File: config.mk
export PLATFORM = ihp-sg13g2
export DESIGN_NAME = fifo_umbrales
export DESIGN_NICKNAME = d
export VERILOG_FILES = /design/src/rtl/fifo_umbrales_pkg.sv /design/src/rtl/fifo_umbrales_memoria_fifo.sv /design/src/rtl/fifo_umbrales.sv
export SDC_FILE = /design/constraint.sdc
export NUM_CORES = 1
export LEC_CHECK = 0
export BUFFER_PORTS_ARGS = -buffer_cell sg13g2_buf_4
export CAP_MARGIN = 0
export CELL_PAD_IN_SITES_DETAIL_PLACEMENT = 1
export CELL_PAD_IN_SITES_GLOBAL_PLACEMENT = 1
export CORE_ASPECT_RATIO = 1.75
export CORE_MARGIN = 24
export CORE_UTILIZATION = 50
export CTS_CLUSTER_SIZE = 6
export DETAILED_ROUTE_END_ITERATION = 8
export PLACE_DENSITY_LB_ADDON = 0.25
export SLEW_MARGIN = 20
export SYNTH_ARGS = -nofsm -noshare
export SYNTH_HDL_FRONTEND = slang
export SYNTH_HIERARCHICAL = 1
export SYNTH_SLANG_ARGS = --single-unit
File: constraint.sdc
create_clock -name clk -period 3.75 [get_ports clk]
set_clock_uncertainty 0.05 [all_clocks]
set_input_delay 0.5625 -clock clk [delete_from_list [all_inputs] [get_ports clk]]
set_output_delay 0.5625 -clock clk [all_outputs]
set_load 0.01 [all_outputs]
File: src/rtl/fifo_umbrales_pkg.sv
// Shared widths, reset thresholds and operation encoding for the lane FIFO,
// its flow-control state machine and the lane top.
// Any block that sizes a lane bus or a threshold field takes its defaults from here.
package fifo_umbrales_pkg;

  // Default lane geometry: 6-bit words, 8-deep FIFO
  localparam int DATA_W_DEF   = 6;
  localparam int ADDR_W_DEF   = 3;

  // Occupancy thresholds loaded at reset, before the state machine issues init
  localparam int BAJO_RST_DEF = 1;
  localparam int ALTO_RST_DEF = 6;

  // Accepted operation in a cycle, encoded as {push_ok, pop_ok}
  typedef enum logic [1:0] {
    OP_IDLE = 2'b00,
    OP_POP  = 2'b01,
    OP_PUSH = 2'b10,
    OP_BOTH = 2'b11
  } op_e;

  // Combine the accept strobes into an operation code
  function automatic op_e op_decode(input logic push_ok, input logic pop_ok);
    return op_e'({push_ok, pop_ok});
  endfunction

endpackage

File: src/rtl/fifo_umbrales_memoria_fifo.sv
// Storage array for the lane FIFO: DEPTH x DATA_W registers, one write and one read port.
// Latency: write lands on the edge, read data appears one edge after re.
// Backpressure: none here; the caller only strobes we/re for accepted operations.
module memoria_fifo #(
  parameter int DATA_W = 6,
  parameter int ADDR_W = 3
) (
  input  logic              clk,
  input  logic              reset,
  input  logic              we,
  input  logic [ADDR_W-1:0] waddr,
  input  logic [DATA_W-1:0] wdata,
  input  logic              re,
  input  logic [ADDR_W-1:0] raddr,
  output logic [DATA_W-1:0] rdata
);

  localparam int DEPTH = 1 << ADDR_W;

  logic [DATA_W-1:0] mem [DEPTH];

  // Write port; contents are deliberately left untouched by reset
  always_ff @(posedge clk) begin
    if (we) begin
      mem[waddr] <= wdata;
    end
  end

  // Registered read port; holds the last word when no read is issued.
  // A same-cycle write to raddr returns the old word, which is the oldest entry.
  always_ff @(posedge clk or posedge reset) begin
    if (reset) begin
      rdata <= '0;
    end else if (re) begin
      rdata <= mem[raddr];
    end
  end

endmodule

File: src/rtl/fifo_umbrales.sv
// Lane FIFO with programmable low/high occupancy thresholds and sticky error flags.
// Latency: pop -> data_out/valid_out one cycle; flags follow count one cycle after push/pop.
// Backpressure: push while full is dropped unless a pop frees a slot the same cycle.
module fifo_umbrales
  import fifo_umbrales_pkg::*;
#(
  parameter int DATA_W   = DATA_W_DEF,
  parameter int ADDR_W   = ADDR_W_DEF,
  parameter int BAJO_RST = BAJO_RST_DEF,
  parameter int ALTO_RST = ALTO_RST_DEF
) (
  input  logic              clk,
  input  logic              reset,
  input  logic              init,
  input  logic [ADDR_W-1:0] umbral_bajo,
  input  logic [ADDR_W-1:0] umbral_alto,
  input  logic              push,
  input  logic [DATA_W-1:0] data_in,
  input  logic              pop,
  output logic [DATA_W-1:0] data_out,
  output logic              valid_out,
  output logic              empty,
  output logic              full,
  output logic              almost_empty,
  output logic              almost_full,
  output logic [ADDR_W:0]   count,
  output logic              err_overflow,
  output logic              err_underflow
);

  localparam int              DEPTH    = 1 << ADDR_W;
  localparam logic [ADDR_W:0] CNT_FULL = (ADDR_W + 1)'(DEPTH);
  localparam logic [ADDR_W:0] CNT_ONE  = (ADDR_W + 1)'(1);
  localparam logic [ADDR_W-1:0] PTR_ONE = ADDR_W'(1);

  logic [ADDR_W-1:0] wr_ptr;
  logic [ADDR_W-1:0] rd_ptr;
  logic [ADDR_W-1:0] bajo_reg;
  logic [ADDR_W-1:0] alto_reg;
  logic              push_ok;
  logic              pop_ok;
  op_e               op;

  // Status flags come straight from registered count and thresholds
  assign empty        = (count == '0);
  assign full         = (count == CNT_FULL);
  assign almost_empty = (count <= {1'b0, bajo_reg});
  assign almost_full  = (count >= {1'b0, alto_reg});

  // A pop on empty is never bypassed by a same-cycle push; a push on full
  // is accepted only when a pop drains a slot at the same edge
  assign pop_ok  = pop && !empty;
  assign push_ok = push && (!full || pop);

  // Accepted-operation code drives the occupancy update
  always_comb begin
    op = OP_IDLE;
    op = op_decode(push_ok, pop_ok);
  end

  // Pointers wrap naturally at DEPTH; count moves only on a lone push or pop
  always_ff @(posedge clk or posedge reset) begin
    if (reset) begin
      wr_ptr <= '0;
      rd_ptr <= '0;
      count  <= '0;
    end else begin
      if (push_ok) begin
        wr_ptr <= wr_ptr + PTR_ONE;
      end
      if (pop_ok) begin
        rd_ptr <= rd_ptr + PTR_ONE;
      end
      case (op)
        OP_PUSH: count <= count + CNT_ONE;
        OP_POP:  count <= count - CNT_ONE;
        default: count <= count;
      endcase
    end
  end

  // valid_out marks the cycle in which data_out carries a freshly popped word
  always_ff @(posedge clk or posedge reset) begin
    if (reset) begin
      valid_out <= 1'b0;
    end else begin
      valid_out <= pop_ok;
    end
  end

  // Sticky error flags, cleared only by reset
  always_ff @(posedge clk or posedge reset) begin
    if (reset) begin
      err_overflow  <= 1'b0;
      err_underflow <= 1'b0;
    end else begin
      if (push && full && !pop) begin
        err_overflow <= 1'b1;
      end
      if (pop && empty) begin
        err_underflow <= 1'b1;
      end
    end
  end

  // Threshold registers, reloaded from the state machine on init
  always_ff @(posedge clk or posedge reset) begin
    if (reset) begin
      bajo_reg <= ADDR_W'(BAJO_RST);
      alto_reg <= ADDR_W'(ALTO_RST);
    end else if (init) begin
      bajo_reg <= umbral_bajo;
      alto_reg <= umbral_alto;
    end
  end

  memoria_fifo #(
    .DATA_W (DATA_W),
    .ADDR_W (ADDR_W)
  ) u_mem (
    .clk   (clk),
    .reset (reset),
    .we    (push_ok),
    .waddr (wr_ptr),
    .wdata (data_in),
    .re    (pop_ok),
    .raddr (rd_ptr),
    .rdata (data_out)
  );

endmodule

File: ihp-sg13g2_excerpts/config.mk
# Excerpt of ihp-sg13g2/config.mk
# The design's config.mk overrides what is set with ?=.
export DONT_USE_CELLS += \
sg13g2_lgcp_1 \
sg13g2_sighold \
sg13g2_slgcp_1 \
sg13g2_dfrbp_2
export CORE_MARGIN ?= 17.5
export PLACE_DENSITY ?= 0.65
export MIN_ROUTING_LAYER    ?= Metal2
export MAX_ROUTING_LAYER    ?= Metal5
File: ihp-sg13g2_excerpts/tech.lef
# Excerpt of ihp-sg13g2/lef/sg13g2_tech.lef
LAYER Metal1
  TYPE ROUTING ;
  DIRECTION HORIZONTAL ;
  PITCH 0.42 ;
  WIDTH 0.16 ;
END Metal1
LAYER Metal2
  TYPE ROUTING ;
  DIRECTION VERTICAL ;
  PITCH 0.48 ;
  WIDTH 0.20 ;
END Metal2
LAYER Metal3
  TYPE ROUTING ;
  DIRECTION HORIZONTAL ;
  PITCH 0.42 ;
  WIDTH 0.20 ;
END Metal3
LAYER Metal4
  TYPE ROUTING ;
  DIRECTION VERTICAL ;
  PITCH 0.48 ;
  WIDTH 0.20 ;
END Metal4
LAYER Metal5
  TYPE ROUTING ;
  DIRECTION HORIZONTAL ;
  PITCH 0.42 ;
  WIDTH 0.20 ;
END Metal5
# Excerpt of ihp-sg13g2/lef/sg13g2_stdcell.lef
SITE CoreSite
  CLASS CORE ;
  SIZE 0.48 BY 3.78 ;
END CoreSite
File: ihp-sg13g2_excerpts/setRC.tcl
# Excerpt of ihp-sg13g2/setRC.tcl
# Resistance in kohm and capacitance in pF, per um of wire. Final timing uses extracted values instead.
set_layer_rc -layer Metal2 -resistance 2.53519E-03 -capacitance 1.69121E-04
set_layer_rc -layer Metal3 -resistance 1.54329E-03 -capacitance 1.82832E-04
set_layer_rc -layer Metal4 -resistance 6.31424E-04 -capacitance 1.66454E-04
set_layer_rc -layer Metal5 -resistance 6.84051E-04 -capacitance 8.57431E-05
set_wire_rc -signal -resistance 2.07259E-03 -capacitance 1.73072E-04
set_wire_rc -clock -resistance 2.48603E-03 -capacitance 1.44812E-04
File: ihp-sg13g2_excerpts/cells.lib
/* An excerpt, not the whole library; the values are those that the flow read. It holds, for a
   selection of cell families, the type with the most total area after synthesis (run 1). It also
   covers part of the worst setup path after layout (run 1). Some of that path's arcs have their
   delay table, with only the index points near the path's slews and loads. Of an arc's conditions,
   only those that set its delay on the path are kept. Everything else is left out. */
/* ihp-sg13g2/lib/sg13g2_stdcell_typ_1p20V_25C.lib */
library (sg13g2_stdcell_typ_1p20V_25C) {
  delay_model : table_lookup;
  capacitive_load_unit (1,pf);
  leakage_power_unit : "1pW";
  time_unit : "1ns";
  voltage_unit : "1V";
  input_threshold_pct_fall : 50;
  input_threshold_pct_rise : 50;
  nom_temperature : 25;
  nom_voltage : 1.2;
  output_threshold_pct_fall : 50;
  output_threshold_pct_rise : 50;
  slew_lower_threshold_pct_fall : 20;
  slew_lower_threshold_pct_rise : 20;
  slew_upper_threshold_pct_fall : 80;
  slew_upper_threshold_pct_rise : 80;
  operating_conditions (sg13g2_stdcell_typ_1p20V_25C) {
    process : 1;
    temperature : 25;
    voltage : 1.2;
  }
  lu_table_template (TIMING_DELAY_7x7ds1) {
    variable_1 : input_net_transition;
    variable_2 : total_output_net_capacitance;
  }
  cell (sg13g2_a221oi_1) {
    area : 14.5152;
    pin (Y) {
      direction : "output";
      function : "!((A1*A2)+(B1*B2)+C1)";
      max_capacitance : 0.3;
      timing () {
        related_pin : "B2";
        timing_sense : negative_unate;
        timing_type : combinational;
        when : "(A1 * !A2 * B1 * !C1)";
        cell_rise (TIMING_DELAY_7x7ds1) {
          index_1 ("0.0186, 0.0966");
          index_2 ("0.001, 0.0234");
          values ( \
            "0.107336, 0.3069", \
            "0.136267, 0.33759" \
          );
        }
      }
    }
    pin (A1) {
      direction : "input";
      capacitance : 0.00296655;
    }
    pin (A2) {
      direction : "input";
      capacitance : 0.00300247;
    }
    pin (B1) {
      direction : "input";
      capacitance : 0.00292453;
    }
    pin (B2) {
      direction : "input";
      capacitance : 0.00302059;
    }
    pin (C1) {
      direction : "input";
      capacitance : 0.0028559;
    }
  }
  cell (sg13g2_buf_16) {
    area : 45.36;
    cell_leakage_power : 1385.39;
    pin (X) {
      direction : "output";
      function : "A";
      max_capacitance : 4.8;
    }
    pin (A) {
      direction : "input";
      capacitance : 0.0170499;
    }
  }
  cell (sg13g2_buf_4) {
    area : 14.5152;
    pin (X) {
      direction : "output";
      function : "A";
      max_capacitance : 1.2;
      timing () {
        related_pin : "A";
        timing_sense : positive_unate;
        timing_type : combinational;
        cell_fall (TIMING_DELAY_7x7ds1) {
          index_1 ("0.0186, 0.0966");
          index_2 ("0.001, 0.0936");
          values ( \
            "0.0624446, 0.126646", \
            "0.0998451, 0.165055" \
          );
        }
      }
    }
    pin (A) {
      direction : "input";
      capacitance : 0.00370215;
    }
  }
  cell (sg13g2_dfrbpq_1) {
    area : 48.9888;
    cell_leakage_power : 510.516;
    pin (Q) {
      direction : "output";
      function : "IQ";
      max_capacitance : 0.3;
      timing () {
        related_pin : "CLK";
        timing_sense : non_unate;
        timing_type : rising_edge;
        cell_rise (TIMING_DELAY_7x7ds1) {
          index_1 ("0.0186, 0.0966");
          index_2 ("0.001, 0.0234");
          values ( \
            "0.156312, 0.221556", \
            "0.193883, 0.259702" \
          );
        }
      }
    }
    pin (CLK) {
      direction : "input";
      capacitance : 0.00276968;
    }
    pin (D) {
      direction : "input";
      capacitance : 0.00141962;
    }
    pin (RESET_B) {
      direction : "input";
      capacitance : 0.00508666;
    }
    ff (IQ,IQN) {
      clear : "RESET_B'";
      clocked_on : "CLK";
      next_state : "D";
    }
  }
  cell (sg13g2_inv_1) {
    area : 5.4432;
    pin (Y) {
      direction : "output";
      function : "!(A)";
      max_capacitance : 0.3;
      timing () {
        related_pin : "A";
        timing_sense : negative_unate;
        timing_type : combinational;
        cell_fall (TIMING_DELAY_7x7ds1) {
          index_1 ("0.0966, 0.174");
          index_2 ("0.001, 0.0234");
          values ( \
            "0.0396842, 0.11785", \
            "0.0504068, 0.151895" \
          );
        }
      }
    }
    pin (A) {
      direction : "input";
      capacitance : 0.00286745;
    }
  }
  cell (sg13g2_mux2_1) {
    area : 18.144;
    cell_leakage_power : 246.339;
    pin (X) {
      direction : "output";
      function : "(!S*A0)+(S*A1)";
      max_capacitance : 0.3;
    }
    pin (A0) {
      direction : "input";
      capacitance : 0.00278055;
    }
    pin (A1) {
      direction : "input";
      capacitance : 0.00288461;
    }
    pin (S) {
      direction : "input";
      capacitance : 0.00505031;
    }
  }
  cell (sg13g2_nor3_1) {
    area : 9.072;
    pin (Y) {
      direction : "output";
      function : "!(A+B+C)";
      max_capacitance : 0.3;
      timing () {
        related_pin : "C";
        timing_sense : negative_unate;
        timing_type : combinational;
        cell_fall (TIMING_DELAY_7x7ds1) {
          index_1 ("0.0186, 0.0966, 0.174, 0.3294");
          index_2 ("0.001, 0.0234, 0.039");
          values ( \
            "0.0238641, 0.073307, 0.106512", \
            "0.0474234, 0.119443, 0.155677", \
            "0.0598103, 0.153787, 0.196343", \
            "0.0751983, 0.2049, 0.259877" \
          );
        }
      }
    }
    pin (A) {
      direction : "input";
      capacitance : 0.00301098;
    }
    pin (B) {
      direction : "input";
      capacitance : 0.00302226;
    }
    pin (C) {
      direction : "input";
      capacitance : 0.00289876;
    }
  }
}
# After elaboration in Yosys (flattened, before gate mapping)
# Memory sizes are Yosys's and may differ from the RTL's. A register that Yosys moved wholly into a read port is not among the register bits.
# Index checks and enable logic that the tools add are counted.
# totals
regBits,19
mem_bits_rw,48
out_inout_bits,17
memories,1
# mem_list
memory,depth,width,rd,rd_ports_with_merged_regs,wr,line,source
u_mem.mem,8,6,1,1,1,fifo_umbrales_memoria_fifo.sv:20,logic [DATA_W-1:0] mem [DEPTH];
# op_classes
add_sub_neg,4
n_lt_le_gt_ge,2
n_eq_ne,3
muxes,3
reduce_logical,11
# ops
operator,n
$pmux 4 s2,1
$add 3x1->3 const B,2
$logic_and 1x1->1,5
$add 4x1->4 const B,1
$eq 4x4->1 const B,1
$ge 4x3->1,1
$le 4x3->1,1
$logic_not 4->1,1
$sub 4x1->4 const B,1
$logic_not 1->1,3
$eq 2x1->1 const B,1
$eq 2x2->1 const B,1
$mux 1,2
$reduce_bool 2->1,1
$logic_or 1x1->1,1

# Longest topological paths before layout
# Gate-level depths: netlist (run 1).
# logic_depth
word_depth,6
depth_mapped,8
mapped_depth_nobuf,6

# Hierarchy
# Netlist (run 1), hierarchy kept.
# modules_own_cells
mod,instances,cells_each,area_each_um2,seq_area_each_um2
memoria_fifo,1,163,4663.0,2645.4
fifo_umbrales,1,94,1777.9,930.8

# Least setup slack after synthesis (run 1)
# No wires, ideal clock.
# synth_path
kind,in2reg
startpoint,input pop
endpoint,memory u_mem.mem[1][0]
setup_ns,0.122
arrival_time_ns,1.393
required_time_ns,3.578
setup_slack_ns,2.185
stages,7
path_buffers,2
cell_sequence,buf_2 -> nand3b_1 -> and2_1 -> nand2_1 -> nand2b_1 -> buf_1 -> mux2_1
# synth_via
elab_chain_len,4
# synth_lines
element,line,source
start: declaration,fifo_umbrales.sv:19,"input logic pop,"
$logic_or 1x1->1,fifo_umbrales.sv:53,assign push_ok = push && (!full || pop);
$logic_and 1x1->1,fifo_umbrales.sv:53,
named net push_ok,fifo_umbrales.sv:40,logic push_ok;
$mux 1,fifo_umbrales_memoria_fifo.sv:24,if (we) begin
$mux 1 (not written as such),fifo_umbrales_memoria_fifo.sv:25,mem[waddr] <= wdata;
end: declaration,fifo_umbrales_memoria_fifo.sv:20,
# The timed path passes the listed nets, and every way through them passes these cells.

# Worst setup path after layout (run 1)
# layout_path
startpoint,register count[2]
endpoint,output almost_empty
# layout_via
elab_chain_len,1
# layout_lines
element,line,source
start: declaration,fifo_umbrales.sv:26,"output logic [ADDR_W:0] count,"
start signal: assignment,fifo_umbrales.sv:75,OP_PUSH: count <= count + CNT_ONE;
start signal: assignment,fifo_umbrales.sv:76,OP_POP: count <= count - CNT_ONE;
start signal: assignment,fifo_umbrales.sv:77,default: count <= count;
$le 4x3->1,fifo_umbrales.sv:47,"assign almost_empty = (count <= {1'b0, bajo_reg});"
end: declaration,fifo_umbrales.sv:24,"output logic almost_empty,"
# Every way passes these cells.

# The excerpt's cells in the synthesized netlist (run 1)
# synth_cell_usage
cell_type,n,area_um2
dfrbpq_1,73,3576.2
mux2_1,79,1433.4
buf_16,4,181.4
inv_1,6,32.7
buf_4,2,29.0
nor3_1,2,18.1
a221oi_1,1,14.5
types not in the excerpt (25),90,1155.6
total,257,6440.9

# Slew, load and delay along the final worst setup path (run 1)
# Loads are pin plus wire capacitance. Wire resistance can move a delay away from a plain table lookup.
# layout_launch
kind,reg2out
launch_clk_at_ns,0.2889
# layout_arcs
cell_type,pins,edges,wire_delay_in_ns,input_transition_ns,output_load_pF,arc_delay_ns
dfrbpq_1,CLK->Q,rise->rise,0.0000,0.0266,0.0144,0.1990
buf_1,A->X,rise->rise,0.0002,0.0668,0.0398,0.1818
inv_1,A->Y,rise->fall,0.0003,0.1671,0.0172,0.1213
a221oi_1,B2->Y,fall->rise,0.0002,0.0933,0.0066,0.1855
nor3_1,C->Y,rise->fall,0.0001,0.1501,0.0065,0.0773
buf_4,A->X,fall->fall,0.0001,0.0535,0.0163,0.0898
# layout_capture
arrival_time_ns,1.1446
required_time_ns,3.1375
setup_slack_ns,1.9929

==> run_results.csv, run 1 <==
group,metric,value,unit
outcome,status,"complete, but fails checks",
outcome,violations,"fanout limit",
logic_synthesis,synthMuxAreaShare,0.2704,
power_and_ir_drop,p_leak,331.8,nW
cts,postCtsHoldBufs,0,
min_path,holdCritPathClass,"reg -> reg",
power_and_ir_drop,max-vdd-ir-drop,3.088,mV
global_routing,grt_pass1_vias,2331,
cells_and_area,layout.nets,372,
sta,finalSetupViolations,0,
sta,fin_crit_sh,0.4686,
place,placed_area,0.007016,mm2
global_routing,grt_max_degree,17,
setup_path,cp_max_fo,8,
logic_synthesis,yosysWarnings,4,
global_routing,grt_pass1_wl,16440,um
route,wl_per_cell,29.44,um
cells_and_area,layout-drive-gt1-share,0.1750,
global_routing,gr-total-overflow,0,
cells_and_area,n_fill_cell,722,
floorplanning,die_y,198.1,um
logic_synthesis,syn_area,0.006441,mm2
setup_path,critPathRequiredTime,3.14,ns
sta,fmax,0.5691,GHz
cells_and_area,final_cells,360,
logic_synthesis,synth_compound_area_frac,0.02730,
route,wirelength,10600,um
cells_and_area,area_delta_synth_final,21.15,%
logic_synthesis,yosysSeqAreaShare,0.5552,
sta,period_needed,1.757,ns
global_routing,track_usage,0.05961,
logic_synthesis,synthTopCellsByCount,"mux2_1 (79), dfrbpq_1 (73), nand2_1 (10), nand2b_1 (7), nor2_1 (7)",
power_and_ir_drop,p_per_area,447.4,mW/mm2
cts,clockBufferDepth,2,
route,drt-pass1-iter-count,4,
logic_synthesis,netlist.area_leader.share,0.5552,
floorplanning,coreArea,0.01260,mm2
setup_path,startpoint_type,"register",
cts,clk_pin_slew,0.03,ns
place,dp.cells,336,
route,via_count,2101,
setup_path,crit_type,"reg -> out",
logic_synthesis,syn_inst,257,
logic_synthesis,ys.flop_type,"dfrbpq_1",
cts,cts_setup_buffers,0,
sta,hold_viol,0,
sta,worst_pin_slew,0.3543,ns
setup_path,crit_path_end_kind,"output pin",
cells_and_area,largestRegisters,"u_mem/mem (48), u_mem/rdata (6), count (4)",
place,post-dp-hpwl,8017,um
logic_synthesis,synthTopCellsByArea,"dfrbpq_1 (56%), mux2_1 (22%), mux4_1 (3.5%), buf_16 (2.8%), buf_8 (1.5%)",
floorplanning,start_util,0.5114,
global_routing,antenna_found_initial,0,
logic_synthesis,synth_xor_area_frac,0.01578,
floorplanning,io_pins,34,
setup_path,critPathBufInv,3,
floorplanning,fp-row-count,39,
sta,tns,0,ns
cells_and_area,fin_util,0.6196,
logic_synthesis,post_synth_num_cell_types,32,
route,drt.antenna.violating_nets,0,
sta,final_max_slew_viol_count,0,
place,place_congestion,0.4917,
logic_synthesis,synth_comb_area_leader,"multiplexers",
sta,relSlewSlack,0.8587,
sta,drv_fanout,1,
setup_path,max_stage_delay,0.20,ns
cells_and_area,largest_register,"u_mem/mem",
cts,numClockSinks,73,
route,via_per_inst,5.836,
flow_run,max_cap_violations,0,
logic_synthesis,synthSimpleGateAreaFrac,0.07127,
logic_synthesis,yosys.area.top_type,"dfrbpq_1",
cts,numCtsBuffers,17,
setup_path,cp.arrival,1.14,ns
place,placement.io_buffers,33,
cells_and_area,largest_register_ffs,48,
setup_path,cp_top_family,"buffers and inverters",
cts,cts_tree,"built",
cts,cts_resized,0,
cells_and_area,fin_area,0.007804,mm2
setup_path,crit_chain,"buf_1 > inv_1 > a221oi_1 > nor3_1 > buf_4",
floorplanning,die_area,0.02651,mm2
cts,clk_latency,0.29,ns
sta,rsz0062_at_grt,"no",
logic_synthesis,synth_seq_cells,73,
route,initialDrtViolationCount,69,
floorplanning,tapCellCount,0,
logic_synthesis,yosysMostFrequentCell,"mux2_1",
cts,htreeDepth,4,
route,drc,0,
cells_and_area,diodes,0,
logic_synthesis,syn_avg_cell_area,25.06,um2
setup_path,cpMaxStageDelayCell,"dfrbpq_1",
cts,root_buffer,"buf_8",
floorplanning,die_w,133.8,um
[layer usage]
layer   vias to the layer above  wire length (um)  global-route usage
Metal5                        -                 0                   0
Metal2                      947              6434              0.1658
Metal3                       19              4011             0.08207
Metal1                     1135                 -                   -
Metal4                        0               152                   0
[stage by stage]
stage	setup slack [ns]	hold slack, ns	total power, mW
floorplan	2.185	0.2256	2.430
global placement	2.010	0.2257	2.580
detailed placement	1.976	0.2308	2.607
CTS	1.976	0.2385	3.527
global route	1.920	0.2553	3.647
finish	1.993	0.2358	3.491
[path summary, 6_finish.rpt]
| check | from | end | slack (ns) | depth (start not counted) |
|---|---|---|---|---|
| min | err_underflow$_DFFE_PP0P_ | err_underflow$_DFFE_PP0P_ | 0.24 | 1 |
| min in group asynchronous | reset | rd_ptr[0]$_DFFE_PP0P_ | 0.52 | 2 |
| min reg2reg | err_underflow$_DFFE_PP0P_ | err_underflow$_DFFE_PP0P_ | 0.24 | 1 |
| max | count[2]$_DFFE_PP0P_ | almost_empty | 1.99 | 5 |
| max reg2reg | count[0]$_DFFE_PP0P_ | u_mem/mem[1][3]$_DFFE_PP_ | 2.11 | 7 |
| max in group asynchronous | reset | count[0]$_DFFE_PP0P_ | 2.81 | 3 |
[area by class of cell]
| class | count | area [um2] | share of cell area |
|---|---|---|---|
| clock buffers | 17 | 749.3 | 0.09602 |
| multi-input cells | 162 | 2478 | 0.3176 |
| tie cells | 48 | 348.4 | 0.04464 |
| inverters | 6 | 32.66 | 0.004185 |
| repair buffers | 47 | 580.6 | 0.07440 |
| flip-flops and latches | 73 | 3576 | 0.4583 |
| clock inverters | 7 | 38.10 | 0.004883 |
[cells by family (layout without fill, tap and decap cells)]
family                 after synthesis  after routing
flip-flops                          73             73
multiplexers                        89             89
AO/OA/AOI/OAI                       17             17
XOR/XNOR                             7              7
AND/OR/NAND/NOR                     49             49
other                                1             48
buffers and inverters               21             77
[worst register-to-register path, stage delays in order (launching register included)]
cell	delay, ns
dfrbpq_1	0.25
buf_1	0.20
nor3_2	0.08
nand3b_1	0.08
and2_1	0.14
nand2_1	0.15
nand2b_1	0.36
mux2_1	0.21
[power by group]
group / switching [mW] / internal, mW / total, mW
sequential: 0.167 / 1.55 / 1.71
clock: 0.260 / 0.643 / 0.903
combinational: 0.310 / 0.564 / 0.874
[layout by cell type, fill, tap and decap left out, types with 5 or more instances in the layout]
master     n
mux2_1    79
dfrbpq_1  73
tiehi     48
buf_4     33
buf_16    16
buf_1     14
inv_1     13
nand2_1   10
nor2_1     7
nand2b_1   7
mux4_1     6
a21oi_1    5
a22oi_1    5
nor2_2     5
Power figures use the tool's default switching activity.
==> inputs of run 2 (changes only) <==
CORE_UTILIZATION = 45   (was 50)
clock period = 1.4 ns   (was 3.75 ns; I/O delays follow)
==> run 2 against run 1 <==
The run still ends with fanout limit unresolved. Global-route usage decreased by 0.41 points. Worst setup slack got worse by 1.9 ns. Clock-buffer cell count unchanged. Non-clock buffer count up 15. First-iteration DRC count increased by 17%. Critical path type is now reg -> reg. Largest power group unchanged. Highest routed layer unchanged.
==> run_results.csv, run 2 (synthesis gave the netlist of run 1 again) <==
group,metric,value,unit
outcome,status,"complete, but fails checks",
sta,drv_fanout,1,
sta,hold_viol,0,
cells_and_area,largestRegisters,"u_mem/mem (48), u_mem/rdata (6), count (4)",
global_routing,grt_pass1_wl,16610,um
cells_and_area,largest_register,"u_mem/mem",
power_and_ir_drop,p_per_area,1176,mW/mm2
sta,fmax,0.7552,GHz
setup_path,crit_type,"reg -> reg",
route,wl_per_cell,29.10,um
global_routing,grt_max_degree,17,
route,wl_metal4,242,um
cts,clockBufferDepth,2,
route,dr_wl_metal3,4203,um
place,dp.cells,341,
floorplanning,fp-row-count,41,
min_path,whs_path_depth,2,
setup_path,critPathRequiredTime,1.52,ns
cts,numClockSinks,73,
setup_path,r2r_setup_slack,0.08,ns
global_routing,track_usage,0.05548,
global_routing,antenna_found_initial,0,
setup_path,startpoint_type,"register",
floorplanning,io_pins,34,
route,via_count,2141,
cts,root_buffer,"buf_8",
route,drt-pass1-iter-count,4,
route,initialDrtViolationCount,81,
cells_and_area,diodes,0,
sta,period_needed,1.324,ns
setup_path,crit_path_end_kind,"register",
place,placement.io_buffers,33,
place,post-dp-hpwl,8245,um
setup_path,rr_endpoint,"u_mem/mem[1][2]$_DFFE_PP_",
global_routing,grt_pass1_vias,2331,
sta,finalSetupViolations,0,
cts,cts_tree,"built",
sta,relSlewSlack,0.8600,
min_path,holdCritPathClass,"in -> reg",
power_and_ir_drop,power,9.480,mW
sta,whs,0.02791,ns
min_path,hold_path_end,"bajo_reg[0]$_DFFE_PP1P_",
power_and_ir_drop,max-vdd-ir-drop,11.72,mV
route,wirelength,10910,um
sta,tns,0,ns
route,metal2Wirelength,6466,um
cells_and_area,largest_register_ffs,48,
global_routing,gr-total-overflow,0,
setup_path,cp_max_fo,5,
floorplanning,coreArea,0.01399,mm2
cells_and_area,layout.nets,387,
sta,worst_pin_slew,0.3511,ns
cells_and_area,final_common_cell,"mux2_1",
global_routing,grtUsagemetal2,0.1534,
global_routing,busiest_layer,"Metal2",
route,drc,0,
cells_and_area,area_delta_synth_final,25.13,%
global_routing,grt_use_metal4,0,
setup_path,r2r.worst_path.cells,7,
route,via_per_inst,5.709,
cts,clk_pin_slew,0.03,ns
cells_and_area,final_cells,375,
flow_run,max_cap_violations,0,
power_and_ir_drop,p_leak,409.7,nW
cells_and_area,mostFrequentLayoutCells,"mux2_1 (79), dfrbpq_1 (73), tiehi (48)",
setup_path,cp.arrival,1.45,ns
sta,final_max_slew_viol_count,0,
floorplanning,die_w,138.4,um
route,drt.antenna.violating_nets,0,
cells_and_area,layout-drive-gt1-share,0.2000,
outcome,violations,"fanout limit",
floorplanning,tapCellCount,0,
cts,htreeDepth,4,
floorplanning,start_util,0.4606,
min_path,hp-start,"init",
cts,clk_latency,0.29,ns
cts,numCtsBuffers,17,
place,place_congestion,0.4820,
sta,fin_crit_sh,0.9458,
setup_path,rr_startpoint,"count[0]$_DFFE_PP0P_",
floorplanning,die_y,206.3,um
global_routing,metal3_usage,0.07806,
floorplanning,die_area,0.02856,mm2
[run 2: cell count changes in the layout (fill, tap and decap cells not counted)]
| cell | before | now |
|---|---|---|
| or2_2 | 0 | 1 |
| buf_4 | 33 | 35 |
| buf_1 | 14 | 15 |
| dlygate4sd3_1 | 0 | 3 |
| or2_1 | 2 | 1 |
| buf_8 | 1 | 7 |
| buf_2 | 0 | 3 |
[run 2: worst max-delay path by stage]
stage / startpoint / to / slack, ns / depth (start not counted)
2_1_floorplan: count[0]$_DFFE_PP0P_ / u_mem/mem[1][0]$_DFFE_PP_ / 0.10 / 8
3_3_place_gp: pop / u_mem/mem[1][4]$_DFFE_PP_ / 0.006 / 6
3_5_place_dp: pop / u_mem/mem[1][2]$_DFFE_PP_ / -0.02 / 6
4_1_cts: count[0]$_DFFE_PP0P_ / u_mem/mem[6][4]$_DFFE_PP_ / 0.02 / 7
5_1_grt: count[0]$_DFFE_PP0P_ / u_mem/mem[0][1]$_DFFE_PP_ / -0.01 / 6
6_report: count[0]$_DFFE_PP0P_ / u_mem/mem[1][2]$_DFFE_PP_ / 0.08 / 7
[run 2: timing repair]
| item | CTS | global route |
|---|---|---|
| setup buffers | 2 | 5 |
| pin swaps | 0 | 5 |
| endpoints found under the hold margin | 0 | 3 |
| hold buffers | 0 | 3 |
| endpoints found under the setup margin | 6 | 31 |
| gates resized for setup | 1 | 2 |
[run 2: layout make-up]
| type | instances | area, um2 |
|---|---|---|
| multi-input combinational | 162 | 2480 |
| fill | 796 | 5926 |
| tie | 48 | 348.4 |
| inverter | 6 | 32.66 |
| clock inverter | 7 | 38.10 |
| timing repair buffer | 62 | 834.6 |
| sequential | 73 | 3576 |
| clock buffer | 17 | 749.3 |
[run 2: routing by layer]
metal,share of wire,vias to the layer above
Metal5,0,-
Metal4,0.022,0
Metal3,0.39,23
Metal2,0.59,952
Metal1,-,1166
[run 2: per-stage QoR]
step                setup WS (ns)  area [um2]  utilization
floorplan                  0.1022        6782            -
global placement         0.005616        7094       0.5073
finish                    0.07586        8060       0.5763
global route             -0.01156        8060       0.5763
CTS                       0.01604        7905       0.5653
detailed placement       -0.01925        7094       0.5073
[run 2: report_power, final]
part           internal (mW)  switching, mW  total, mW
Clock                   1.72          0.688       2.41
Sequential              4.14          0.458       4.60
Combinational           1.64          0.832       2.47
[run 2: worst max-delay path: stages, from the launching register on]
cell	delay (ns)
dfrbpq_1	0.23
nor3_2	0.12
nand3b_1	0.14
and2_1	0.14
nand2_1	0.10
nand2b_1	0.13
buf_4	0.13
mux2_1	0.17
==> inputs of run 3 (changes only) <==
clock period = 1.2 ns   (was 1.4 ns; I/O delays follow)
==> run 3 against run 2 <==
The run still ends with fanout limit unresolved. Sequential cell count is the same. Global-route usage increased by 0.13 points. Final area increased by 3.8%. First-iteration DRC count grew 20%. Worst hold slack better by 0.016 ns. Clock power rose by 21%. Sequential power grew 17%. Via count grew 2.8%. Critical path type is now reg -> out. Critical endpoint is now empty.
==> run_results.csv, run 3 (synthesis gave the netlist of run 1 again) <==
group,metric,value,unit
setup_path,rr_endpoint,"u_mem/mem[1][5]$_DFFE_PP_",
outcome,violations,"fanout limit",
outcome,status,"complete, but fails checks",
route,wirelength,11240,um
cts,htreeDepth,4,
floorplanning,die_y,206.3,um
global_routing,grt_pass1_vias,2354,
setup_path,critPathRequiredTime,0.97,ns
cells_and_area,layout.nets,400,
sta,final_max_slew_viol_count,0,
cts,numClockSinks,73,
global_routing,track_usage,0.05678,
route,wl_metal4,80,um
cts,root_buffer,"buf_8",
floorplanning,die_w,138.4,um
power_and_ir_drop,power,11.42,mW
route,wl_per_cell,28.39,um
min_path,holdCritPathClass,"in -> reg",
sta,rsz0062_at_grt,"yes",
cells_and_area,seq_area,0.003583,mm2
setup_path,r2r_setup_slack,0.03,ns
sta,fin_crit_sh,0.9964,
setup_path,r2r.worst_path.cells,7,
setup_path,setup.worst_path.start,"count[1]$_DFFE_PP0P_",
setup_path,cp_max_fo,6,
cts,clk_pin_slew,0.03,ns
floorplanning,coreArea,0.01399,mm2
cells_and_area,area_delta_synth_final,29.94,%
floorplanning,io_pins,34,
route,dr_wl_metal3,4167,um
power_and_ir_drop,p_leak,390.0,nW
place,place_congestion,0.4918,
cells_and_area,fin_area,0.008370,mm2
cells_and_area,n_fill_cell,801,
cts,cts_tree,"built",
setup_path,rr_startpoint,"count[2]$_DFFE_PP0P_",
sta,period_needed,1.196,ns
route,routed.top_layer,"Metal4",
sta,drv_fanout,1,
cells_and_area,multi_input_area,0.002489,mm2
cells_and_area,largest_register_ffs,48,
floorplanning,fp-row-count,41,
sta,relSlewSlack,0.8943,
route,drt.antenna.violating_nets,0,
sta,hold_viol,0,
setup_path,startpoint_type,"register",
setup_path,crit_path_end_kind,"output pin",
cells_and_area,mostFrequentLayoutCells,"mux2_1 (79), dfrbpq_1 (69), tiehi (48)",
route,initialDrtViolationCount,97,
global_routing,grt_pass1_wl,17130,um
route,via_count,2200,
sta,fmax,0.8364,GHz
flow_run,max_cap_violations,0,
power_and_ir_drop,p_per_area,1364,mW/mm2
place,post-dp-hpwl,8505,um
global_routing,grt_max_degree,17,
setup_path,crit_type,"reg -> out",
cells_and_area,diodes,0,
cts,numCtsBuffers,17,
route,via_per_inst,5.556,
power_and_ir_drop,max-vdd-ir-drop,8.046,mV
floorplanning,die_area,0.02856,mm2
cells_and_area,largestRegisters,"u_mem/mem (48), u_mem/rdata (6), count (4)",
place,placed_area,0.007261,mm2
cells_and_area,largest_register,"u_mem/mem",
floorplanning,start_util,0.4606,
cells_and_area,final_common_cell,"mux2_1",
setup_path,cp.arrival,0.97,ns
floorplanning,tapCellCount,0,
place,placement.io_buffers,33,
route,metal2Wirelength,6996,um
cts,clk_latency,0.30,ns
setup_path,endpoint,"empty",
global_routing,antenna_found_initial,0,
cells_and_area,layout-drive-gt1-share,0.2197,
global_routing,gr-total-overflow,0,
sta,worst_pin_slew,0.2651,ns
sta,finalSetupViolations,0,
route,drt-pass1-iter-count,4,
cts,clockBufferDepth,2,
route,drc,0,
## run 3: cell count changes in the layout (fill, tap and decap cells not counted), moves of 2 or more
cell / delta
dlygate4sd3_1: +4
buf_8: +7
dfrbpq_1: -4
buf_4: -2
dfrbpq_2: +4
buf_1: +12
## run 3: routing by layer
layer | up-vias | track usage
Metal1 | 1200 | -
Metal2 | 982 | 0.1623
Metal3 | 18 | 0.07585
Metal4 | 0 | 0
Metal5 | - | 0
## run 3: metrics by stage
stage / setup WS [ns] / setup TNS [ns] / std cells / hold WS [ns] / utilization
floorplan: 0.002222 / 0 / 304 / 0.2065 / -
global placement: -0.01071 / -0.06057 / 352 / 0.2285 / 0.5192
detailed placement: -0.01318 / -0.07595 / 352 / 0.2300 / 0.5192
CTS: 0.0004899 / 0 / 391 / 0.01011 / 0.5903
global route: -0.04069 / -0.2263 / 396 / 0.001555 / 0.5985
finish: 0.004335 / 0 / 396 / 0.04353 / 0.5985
## run 3: critical path: stages (launching register included)
cell and delay (ns):
dfrbpq_2 0.20, buf_8 0.09, nor4_2 0.22, buf_4 0.16
## run 3: where the power goes
group	internal (mW)	total (mW)	switching [mW]
combinational	2.08	3.15	1.06
clock	2.08	2.91	0.829
sequential	4.85	5.36	0.512
## run 3: worst min-delay path by stage
stage | from | to | slack (ns) | cells past startpoint
floorplan | umbral_alto[2] | alto_reg[2]$_DFFE_PP1P_ | 0.21 | 1
global placement | err_overflow$_DFFE_PP0P_ | err_overflow$_DFFE_PP0P_ | 0.23 | 1
detailed placement | err_overflow$_DFFE_PP0P_ | err_overflow$_DFFE_PP0P_ | 0.23 | 1
CTS | umbral_bajo[2] | bajo_reg[2]$_DFFE_PP0P_ | 0.01 | 2
global route | init | bajo_reg[2]$_DFFE_PP0P_ | 0.002 | 2
finish | init | bajo_reg[2]$_DFFE_PP0P_ | 0.04 | 2
## run 3: timing repair
item	4_1_cts	5_1_grt
hold endpoints to repair	4	2
pin swaps	4	7
gates cloned	0	0
setup buffers	2	3
endpoints found under the setup margin	10	34
hold buffers	5	2
gates resized for setup	10	8
## run 3: final cells by class
type | instances | share of cell area
sequential | 73 | 0.4281
multi-input combinational | 162 | 0.2974
timing repair buffer | 75 | 0.1272
clock buffer | 25 | 0.09647
tie | 48 | 0.04162
clock inverter | 7 | 0.004552
inverter | 6 | 0.004552
